<file path="config.mk">
export PLATFORM = ihp-sg13g2
export DESIGN_NAME = gate_sensor_interface
export DESIGN_NICKNAME = d
export VERILOG_FILES = /design/src/rtl/gate_sensor_interface.sv
export SDC_FILE = /design/constraint.sdc
export NUM_CORES = 1
export LEC_CHECK = 0
export ABC_CLOCK_PERIOD_IN_PS = 1020
export BUFFER_PORTS_ARGS = -buffer_cell sg13g2_buf_2
export CORE_AREA = 24 24 139 142
export CTS_CLUSTER_DIAMETER = 80
export DETAILED_ROUTE_END_ITERATION = 6
export DIE_AREA = 0 0 163 166
export PLACE_DENSITY = 0.76
export RECOVER_POWER = 50
export REMOVE_ABC_BUFFERS = 1
export SKIP_LAST_GASP = 1
export SLEW_MARGIN = 20
export SYNTH_ARGS = -nofsm -noshare
export SYNTH_HDL_FRONTEND = slang
export SYNTH_SLANG_ARGS = --single-unit
</file>
<file path="constraint.sdc">
create_clock -name clk -period 1.02 [get_ports clk]
set_input_delay 0.153 -clock clk [delete_from_list [all_inputs] [get_ports clk]]
set_output_delay 0.153 -clock clk [all_outputs]
set_load 0.02 [all_outputs]
</file>
<file path="src/rtl/gate_sensor_interface.sv">
// Two-lane beam-sensor front end: synchronise and debounce raw beams, then
// sequence-check each lane and pulse once per completed legal passage.
package gate_sensor_pkg;
    typedef enum logic [2:0] {
        ST_IDLE,
        ST_A_ON,
        ST_BOTH,
        ST_B_ONLY,
        ST_REVERSE,
        ST_FAULT
    } lane_state_t;
endpackage

// 2-flop synchroniser followed by a saturating-free debounce counter.
module gate_sensor_filter #(
    parameter int DEBOUNCE_CYCLES = 4
) (
    input  logic clk,
    input  logic reset_n,
    input  logic raw,
    output logic level
);
    // The update fires on the cycle the counter would reach DEBOUNCE_CYCLES.
    localparam logic [7:0] DB_LAST = 8'(DEBOUNCE_CYCLES - 1);

    logic       sync1;
    logic       sync2;
    logic [7:0] cnt;

    always_ff @(posedge clk or negedge reset_n) begin
        if (!reset_n) begin
            sync1 <= 1'b0;
            sync2 <= 1'b0;
            cnt   <= 8'd0;
            level <= 1'b0;
        end else begin
            sync1 <= raw;
            sync2 <= sync1;
            if (sync2 == level) begin
                cnt <= 8'd0;
            end else if (cnt == DB_LAST) begin
                level <= sync2;
                cnt   <= 8'd0;
            end else begin
                cnt <= cnt + 8'd1;
            end
        end
    end
endmodule

// One lane: conditioning for both beams plus the passage sequence FSM.
module gate_sensor_lane
    import gate_sensor_pkg::*;
#(
    parameter int DEBOUNCE_CYCLES = 4,
    parameter int TIMEOUT_CYCLES  = 1000
) (
    input  logic        clk,
    input  logic        reset_n,
    input  logic        a_raw,
    input  logic        b_raw,
    output logic        passed,
    output logic        fault,
    output lane_state_t state
);
    localparam logic [15:0] TO_LAST = 16'(TIMEOUT_CYCLES - 1);

    logic        a;
    logic        b;
    logic [15:0] tcnt;
    logic        timed;
    logic        timed_out;
    lane_state_t next_state;

    gate_sensor_filter #(.DEBOUNCE_CYCLES(DEBOUNCE_CYCLES)) u_filt_a (
        .clk(clk), .reset_n(reset_n), .raw(a_raw), .level(a)
    );
    gate_sensor_filter #(.DEBOUNCE_CYCLES(DEBOUNCE_CYCLES)) u_filt_b (
        .clk(clk), .reset_n(reset_n), .raw(b_raw), .level(b)
    );

    always_comb begin
        next_state = state;
        case (state)
            ST_IDLE: begin
                if (b)      next_state = ST_REVERSE;
                else if (a) next_state = ST_A_ON;
            end
            ST_A_ON: begin
                if (a && b)      next_state = ST_BOTH;
                else if (b)      next_state = ST_B_ONLY;
                else if (!a)     next_state = ST_IDLE;
            end
            ST_BOTH: begin
                if (!a && b)      next_state = ST_B_ONLY;
                else if (a && !b) next_state = ST_A_ON;
                else if (!a)      next_state = ST_IDLE;
            end
            ST_B_ONLY: begin
                if (!a && !b)    next_state = ST_IDLE;
                else if (a && b) next_state = ST_BOTH;
                else if (a)      next_state = ST_A_ON;
            end
            ST_REVERSE, ST_FAULT: begin
                if (!a && !b) next_state = ST_IDLE;
            end
            default: next_state = ST_IDLE;
        endcase
    end

    // A pending state change always beats the timeout on the same cycle.
    assign timed     = (state == ST_A_ON) || (state == ST_BOTH) ||
                       (state == ST_B_ONLY) || (state == ST_REVERSE);
    assign timed_out = timed && (next_state == state) && (tcnt == TO_LAST);

    always_ff @(posedge clk or negedge reset_n) begin
        if (!reset_n) begin
            state  <= ST_IDLE;
            tcnt   <= 16'd0;
            passed <= 1'b0;
        end else begin
            passed <= (state == ST_B_ONLY) && (next_state == ST_IDLE);
            if (timed_out) begin
                state <= ST_FAULT;
                tcnt  <= 16'd0;
            end else if (next_state != state) begin
                state <= next_state;
                tcnt  <= 16'd0;
            end else if (timed) begin
                tcnt <= tcnt + 16'd1;
            end else begin
                tcnt <= 16'd0;
            end
        end
    end

    // Fault drops as soon as both filtered beams read clear, i.e. in the
    // same cycle the FSM decides to return to IDLE.
    assign fault = (state == ST_FAULT) && (a || b);
endmodule

module gate_sensor_interface
    import gate_sensor_pkg::*;
#(
    parameter int DEBOUNCE_CYCLES = 4,
    parameter int TIMEOUT_CYCLES  = 1000
) (
    input  logic clk,
    input  logic reset_n,
    input  logic entry_a_raw,
    input  logic entry_b_raw,
    input  logic exit_a_raw,
    input  logic exit_b_raw,
    output logic entry_passed,
    output logic exit_passed,
    output logic entry_busy,
    output logic exit_busy,
    output logic entry_fault,
    output logic exit_fault
);
    lane_state_t entry_state;
    lane_state_t exit_state;

    gate_sensor_lane #(
        .DEBOUNCE_CYCLES(DEBOUNCE_CYCLES),
        .TIMEOUT_CYCLES (TIMEOUT_CYCLES)
    ) u_entry (
        .clk    (clk),
        .reset_n(reset_n),
        .a_raw  (entry_a_raw),
        .b_raw  (entry_b_raw),
        .passed (entry_passed),
        .fault  (entry_fault),
        .state  (entry_state)
    );

    gate_sensor_lane #(
        .DEBOUNCE_CYCLES(DEBOUNCE_CYCLES),
        .TIMEOUT_CYCLES (TIMEOUT_CYCLES)
    ) u_exit (
        .clk    (clk),
        .reset_n(reset_n),
        .a_raw  (exit_a_raw),
        .b_raw  (exit_b_raw),
        .passed (exit_passed),
        .fault  (exit_fault),
        .state  (exit_state)
    );

    assign entry_busy = (entry_state != ST_IDLE);
    assign exit_busy  = (exit_state != ST_IDLE);
endmodule

</file>
==> results.json, run 1 <==
{
  "status": "finished, violations left",
  "violations": "max-fanout violations, negative setup slack",
  "initial_core_util_pct": 53.5,
  "critPathLaunchType": "register",
  "ant_nets": 0,
  "crit_fanout": 3,
  "die_area_um2": 27100,
  "antenna_found_initial": 0,
  "synth.top_cells.by_area": "dfrbpq_1 (59%), nor2_1 (8.0%), xor2_1 (7.1%)",
  "cts_sinks": 84,
  "drc": 0,
  "synthTopCellsByCount": "dfrbpq_1 (84), nor2_1 (77), nand2_1 (34), xor2_1 (34), xnor2_1 (23)",
  "netlist.top_cell.by_area": "dfrbpq_1",
  "placedInstanceArea_um2": 7560,
  "crit_path_frequent_cell": "buf_8",
  "report.final.slew_viol_count": 0,
  "avgSynthCellArea_um2": 18.7,
  "ir_worst_vdd_mv": 17.3,
  "fp.dieH_um": 166,
  "cts_buffers": 17,
  "worst_clock_skew_ps": 3.68,
  "wl_metal4_um": 330,
  "drt-metal2-wl_mm": 6.41,
  "synthFlopType": "dfrbpq_1",
  "hold_violations": 0,
  "timing.fmax_mhz": 875,
  "synth_most_common_cell": "dfrbpq_1",
  "cts_buffer_depth": 2,
  "insertion_delay_ps": 330,
  "synth_compound_area_share_pct": 3.88,
  "routed_via_density": 5.70,
  "synth_comb_area_leader": "simple AND/OR/NAND/NOR gates",
  "wl_per_cell_um": 21.1,
  "synth-xor-area-share_pct": 11.9,
  "cp_slowest_cell": "dfrbpq_2",
  "yosysWarningCount": 1,
  "coreArea_um2": 13000,
  "drt-total-wl_mm": 10.7,
  "portBuffers": 11,
  "maxCapViolCount": 0,
  "fanout_violations": 1,
  "power.density_nw_per_um2": 1090,
  "vias": 2876,
  "synth_cell_types": 30,
  "rsz0062_at_grt": "yes",
  "antenna_cells": 0,
  "setup.worst_path.class": "register to output port",
  "p_leak_nw": 331,
  "crit_required_ps": 870,
  "drive_above_1_share_pct": 19.0,
  "synth_mux_area_share_pct": 0.261,
  "grt_pass1_vias": 2942,
  "holdWs_ps": 156,
  "netlist.area_leader.share_pct": 59.1,
  "arrival_ps": 990,
  "post-route-period-util_pct": 112,
  "layout.nets": 501,
  "hpwl_mm": 6.96,
  "setup_violations": 36,
  "h-tree-depth": 4,
  "min_path_type": "primary input to asynchronous set/reset pin",
  "synth-seq-cells": 84,
  "taps": 0,
  "grt_max_degree": 17,
  "cpPeakStageDelay_ps": 190,
  "gp_congestion": 0.469,
  "synth_area_um2": 6960,
  "grt_pass1_wl_mm": 17.1,
  "cts_tree": "done",
  "tightest_slew_ps": 315,
  "final_area_um2": 8620,
  "area_growth_pct": 23.8,
  "end_kind": "output port",
  "cts-root-buf": "buf_4",
  "clk_pin_slew_ps": 30,
  "die_w_um": 163,
  "setup_slack_ps": -123,
  "fp-row-count": 30,
  "drtIter0Drc": 194,
  "track_usage_pct": 5.34,
  "grt_overflow": 0,
  "crit_chain": "buf_8, buf_1, buf_8, nor2_2, nand2_2, buf_8",
  "drt_pass1_iterations": 4,
  "metal3WireLength_mm": 3.93,
  "syn_inst": 372,
  "ios": 12,
  "min_period_ps": 1140,
  "ys_seq_area_share_pct": 59.1,
  "tns_ps": -1330,
  "slew_headroom_pct": 87.4,
  "yosys.area_share.simple_pct": 24.1,
  "dp_slack_ps": -16.5
}
==> per-stage QoR <==
step / total power [mW] / cells / utilization, %
2_1_floorplan: 5.99 / 369 / -
3_3_place_gp: 6.54 / 445 / 58.1
3_5_place_dp: 6.60 / 445 / 58.1
4_1_cts: 8.92 / 494 / 64.0
5_1_grt: 9.77 / 505 / 66.2
6_report: 9.36 / 505 / 66.2
==> worst max-delay path, delay by kind of cell, from the launching register on <==
kind / cells / cell delay (ps)
buffers and inverters: 4 / 310
flip-flops: 1 / 190
AND/OR/NAND/NOR: 2 / 160
==> registers in the layout, summed over array words and instances (netlist names), 3 cells and up <==
name / cells
u_entry.tcnt: 16
u_exit.u_filt_b.cnt: 8
u_entry.u_filt_b.cnt: 8
u_entry.state: 3
u_exit.state: 3
u_exit.u_filt_a.cnt: 8
u_entry.u_filt_a.cnt: 8
u_exit.tcnt: 16
==> repair_timing <==
action                                  CTS  global route
endpoints found under the setup margin   31            44
gates resized for setup                  31            38
hold buffers                              4             0
hold endpoints to repair                  4             0
setup buffers                            17            13
pin swaps                                 8            26
==> final timing paths <==
check / start / end / slack (ps) / cells past startpoint
max: u_entry.state[0]$_DFFE_PN0P_ / entry_busy / -120 / 6
min: reset_n / u_entry.u_filt_b.cnt[5]$_DFF_PN0_ / 160 / 1
max reg2reg: u_exit.tcnt[6]$_DFF_PN0_ / u_exit.tcnt[15]$_DFF_PN0_ / -70 / 6
min reg2reg: u_exit.u_filt_a.sync1$_DFF_PN0_ / u_exit.u_filt_a.sync2$_DFF_PN0_ / 200 / 0
max in group asynchronous: reset_n / u_exit.u_filt_a.sync1$_DFF_PN0_ / 410 / 3
min in group clk: u_exit.u_filt_a.sync1$_DFF_PN0_ / u_exit.u_filt_a.sync2$_DFF_PN0_ / 200 / 0
==> metal layers <==
metal   track usage [%]  vias up  share of wire, %
Metal1                -     1575                 -
Metal2             14.3     1248                60
Metal3             7.69       53                37
Metal5                0        -                 0
Metal4                0        0               3.1
==> cell families after synthesis <==
kind of cell           after synthesis
AO/OA/AOI/OAI                       27
XOR/XNOR                            57
buffers and inverters                9
flip-flops                          84
multiplexers                         1
AND/OR/NAND/NOR                    194
==> final cells by class <==
type                       instances  area, um^2
clock buffer                      17         392
clock inverter                    12        65.3
fill                             609        4390
inverter                           6        34.5
multi-input combinational        279        2920
sequential                        84        4130
timing repair buffer             107        1070
==> power breakdown <==
| part | internal [mW] | switching (mW) | total, mW |
|---|---|---|---|
| combinational | 1.10 | 1.02 | 2.13 |
| clock | 1.22 | 0.839 | 2.06 |
| sequential | 4.97 | 0.212 | 5.18 |
==> placed cells by master (no fill, tap or decap), types with 4 or more instances in the layout <==
| master | count |
|---|---|
| nand2_1 | 29 |
| and2_1 | 9 |
| and3_1 | 4 |
| o21ai_1 | 9 |
| buf_8 | 27 |
| inv_1 | 17 |
| nor2b_1 | 10 |
| dlygate4sd3_1 | 4 |
| dfrbpq_1 | 74 |
| buf_1 | 69 |
| nand2_2 | 5 |
| a21oi_1 | 8 |
| nor2_1 | 63 |
| nor4_1 | 6 |
| nand3_1 | 17 |
| xor2_1 | 34 |
| buf_2 | 22 |
| nand4_1 | 5 |
| dfrbpq_2 | 10 |
| and4_1 | 7 |
| nand2b_1 | 4 |
| xnor2_1 | 23 |
| nor2_2 | 15 |
Note: power is estimated with default switching activity, not from simulation.
==> run 2, diff against run 1 <==
--- a/config.mk
+++ b/config.mk
@@ -5,13 +5,14 @@
 export SDC_FILE = /design/constraint.sdc
 export NUM_CORES = 1
 export LEC_CHECK = 0
+export ABC_AREA = 1
 export ABC_CLOCK_PERIOD_IN_PS = 1020
 export BUFFER_PORTS_ARGS = -buffer_cell sg13g2_buf_2
-export CORE_AREA = 24 24 139 142
+export CORE_AREA = 24 24 140 143
 export CTS_CLUSTER_DIAMETER = 80
 export DETAILED_ROUTE_END_ITERATION = 6
-export DIE_AREA = 0 0 163 166
-export PLACE_DENSITY = 0.76
+export DIE_AREA = 0 0 164 167
+export PLACE_DENSITY = 0.75
 export RECOVER_POWER = 50
 export REMOVE_ABC_BUFFERS = 1
 export SKIP_LAST_GASP = 1
==> results.json, run 2 <==
{
  "p_sw_mw": 2.59,
  "clk_pin_slew_ps": 30,
  "area_growth_pct": 37.5,
  "netlist.top_cell.by_area": "dfrbpq_1",
  "synth-seq-cells": 84,
  "min_period_ps": 1350,
  "dp.cells": 573,
  "end_kind": "register",
  "grt_overflow": 0,
  "synthTopCellsByCount": "dfrbpq_1 (84), nor2_1 (83), inv_1 (67), nor3_1 (64), nand2_1 (53)",
  "metal3WireLength_mm": 4.89,
  "drive_above_1_share_pct": 29.8,
  "track_usage_pct": 6.35,
  "cp.buffers_inverters": 1,
  "drt-metal2-wl_mm": 8.26,
  "hold_violations": 0,
  "drt_pass1_iterations": 4,
  "rsz0062_at_grt": "yes",
  "maxCapViolCount": 0,
  "worst_clock_skew_ps": 3.74,
  "cp_top_family": "simple AND/OR/NAND/NOR gates",
  "cts_sinks": 84,
  "cp_slowest_cell": "dfrbpq_2",
  "insertion_delay_ps": 330,
  "post-route-period-util_pct": 132,
  "pwr-share-seq_pct": 51.1,
  "grt_pass1_wl_mm": 20.8,
  "min_path_type": "primary input to asynchronous set/reset pin",
  "setup_slack_ps": -328,
  "portBuffers": 11,
  "violations": "max-fanout violations, negative setup slack",
  "multi_input_area_um2": 3000,
  "coreArea_um2": 13100,
  "power_frac_comb_pct": 28.7,
  "gp_congestion": 0.453,
  "yosysWarningCount": 1,
  "status": "finished, violations left",
  "crit_fanout": 3,
  "h-tree-depth": 4,
  "taps": 0,
  "timing.fmax_mhz": 742,
  "syn_inst": 445,
  "p_leak_nw": 288,
  "synth_most_common_cell": "dfrbpq_1",
  "initial_core_util_pct": 53.8,
  "drc": 0,
  "slew_headroom_pct": 85.8,
  "critPathLaunchType": "register",
  "cts-root-buf": "buf_4",
  "avgSynthCellArea_um2": 15.8,
  "swShare_pct": 25.3,
  "cts_tree": "done",
  "ys_seq_area_share_pct": 58.3,
  "netlist.area_leader.share_pct": 58.3,
  "intPower_mw": 7.66,
  "cts_buffer_depth": 2,
  "ant_nets": 0,
  "grt_max_degree": 17,
  "setup_violations": 42,
  "tightest_slew_ps": 355,
  "report.final.slew_viol_count": 0,
  "arrival_ps": 1570,
  "hpwl_mm": 8.35,
  "layout_common_cells": "buf_1 (139), dfrbpq_1 (67), nor2_1 (64)",
  "wl_per_cell_um": 21.1,
  "fp-row-count": 30,
  "ios": 12,
  "routed_via_density": 5.69,
  "antenna_found_initial": 0,
  "grt_pass1_vias": 3595,
  "power.density_nw_per_um2": 1060,
  "vias": 3719,
  "die_area_um2": 27400,
  "layout.nets": 650,
  "p_total_mw": 10.3,
  "reg_top3": "u_entry.tcnt x16, u_exit.tcnt x16",
  "fillCellCount": 547,
  "synth_cell_types": 25,
  "setup.worst_path.class": "register to register",
  "antenna_cells": 0,
  "synth_area_um2": 7050,
  "fanout_violations": 1,
  "drtIter0Drc": 319,
  "wl_metal4_um": 673,
  "crit_required_ps": 1240,
  "pwr-share-clk_pct": 20.2,
  "cts_buffers": 17,
  "synthFlopType": "dfrbpq_1",
  "crit_chain": "nand2_2, nor3_2, nand3_1, nor3_2, nand3_1, buf_2, nor3_2, nand3_1, nand2_1, nor2b_2",
  "final_common_cell": "buf_1",
  "drt-total-wl_mm": 13.8,
  "cpPeakStageDelay_ps": 190,
  "register_area_um2": 4150,
  "finalNonFillerCells": 654,
  "ir_worst_vdd_mv": 15.1,
  "synth.top_cells.by_area": "dfrbpq_1 (58%), nor2_1 (8.5%), nor3_1 (8.2%)",
  "fp.dieH_um": 167,
  "die_w_um": 164
}
## run 2: cell types whose count changed after synthesis, moves of 4 or more
| cell | previous run | this run |
|---|---|---|
| and2_1 | 11 | 3 |
| and3_1 | 4 | 0 |
| and4_1 | 7 | 0 |
| inv_1 | 6 | 67 |
| nand2_1 | 34 | 53 |
| nor2_1 | 77 | 83 |
| nor3_1 | 4 | 64 |
| nor3_2 | 1 | 6 |
| xnor2_1 | 23 | 5 |
| xor2_1 | 34 | 3 |
## run 2: per-stage QoR
step | hold WS [ps] | TNS (ps) | cell area [um^2] | util, % | setup WS, ps
after floorplan | 184 | -3460 | 7040 | - | -164
after global placement | 184 | -3300 | 8040 | 61.3 | -134
after detailed placement | 191 | -6010 | 8040 | 61.3 | -238
after CTS | 62.2 | -4640 | 9200 | 70.1 | -193
after global routing | 122 | -11210 | 9690 | 73.9 | -449
final | 127 | -7990 | 9690 | 73.9 | -328
## run 2: kinds of logic after synthesis
group	after synthesis	share of synthesized area [%]
flip-flops	84	58.3
multiplexers	1	0.257
AND/OR/NAND/NOR	268	32.4
AO/OA/AOI/OAI	15	1.93
buffers and inverters	69	5.40
XOR/XNOR	8	1.65
## run 2: path summary, 6_finish.rpt
check | start | end | slack [ps] | depth (start not counted)
setup reg to reg | u_entry.tcnt[1]$_DFF_PN0_ | u_entry.tcnt[15]$_DFF_PN0_ | -330 | 10
hold / removal | reset_n | u_entry.tcnt[4]$_DFF_PN0_ | 130 | 1
setup / recovery | u_entry.tcnt[1]$_DFF_PN0_ | u_entry.tcnt[15]$_DFF_PN0_ | -330 | 10
min in group clk | u_entry.u_filt_a.sync1$_DFF_PN0_ | u_entry.u_filt_a.sync2$_DFF_PN0_ | 200 | 0
max in group asynchronous | reset_n | u_exit.u_filt_b.cnt[4]$_DFF_PN0_ | 390 | 3
hold reg to reg | u_entry.u_filt_a.sync1$_DFF_PN0_ | u_entry.u_filt_a.sync2$_DFF_PN0_ | 200 | 0
## run 2: repair_timing
action,4_1_cts,5_1_grt
hold endpoints to repair,4,0
endpoints found under the setup margin,47,55
pin swaps,16,32
setup buffers,35,31
hold buffers,4,0
resized for setup,85,79
## run 2: layout make-up
cell class	count	share of cell area, %
Clock inverter	12	0.674
Timing Repair Buffer	181	16.8
Clock buffer	17	4.04
Sequential cell	84	42.8
Multi-Input combinational cell	292	30.9
Inverter	68	4.79
## run 2: power by group through the flow
| stage | registers [mW] | logic, mW | clock network [mW] |
|---|---|---|---|
| after floorplan | 5.20 | 0.984 | 0 |
| after global placement | 5.18 | 1.69 | 0 |
| after detailed placement | 5.20 | 1.77 | 0 |
| after CTS | 5.19 | 2.28 | 2.10 |
| after global routing | 5.26 | 3.18 | 2.23 |
| final | 5.24 | 2.94 | 2.07 |
## run 2: worst register-to-register path: stages (launching register included)
cell and delay, ps:
dfrbpq_2 190, nand2_2 60, nor3_2 90, nand3_1 160
nor3_2 120, nand3_1 150, buf_2 130, nor3_2 130
nand3_1 100, nand2_1 70, nor2b_2 30
## run 2: per-layer routing
layer	up-vias	global-route usage, %	part of all wire (%)
Metal2	1687	17.1	60
Metal5	-	0	0
Metal4	0	0	4.9
Metal1	1913	-	-
Metal3	119	9.12	35
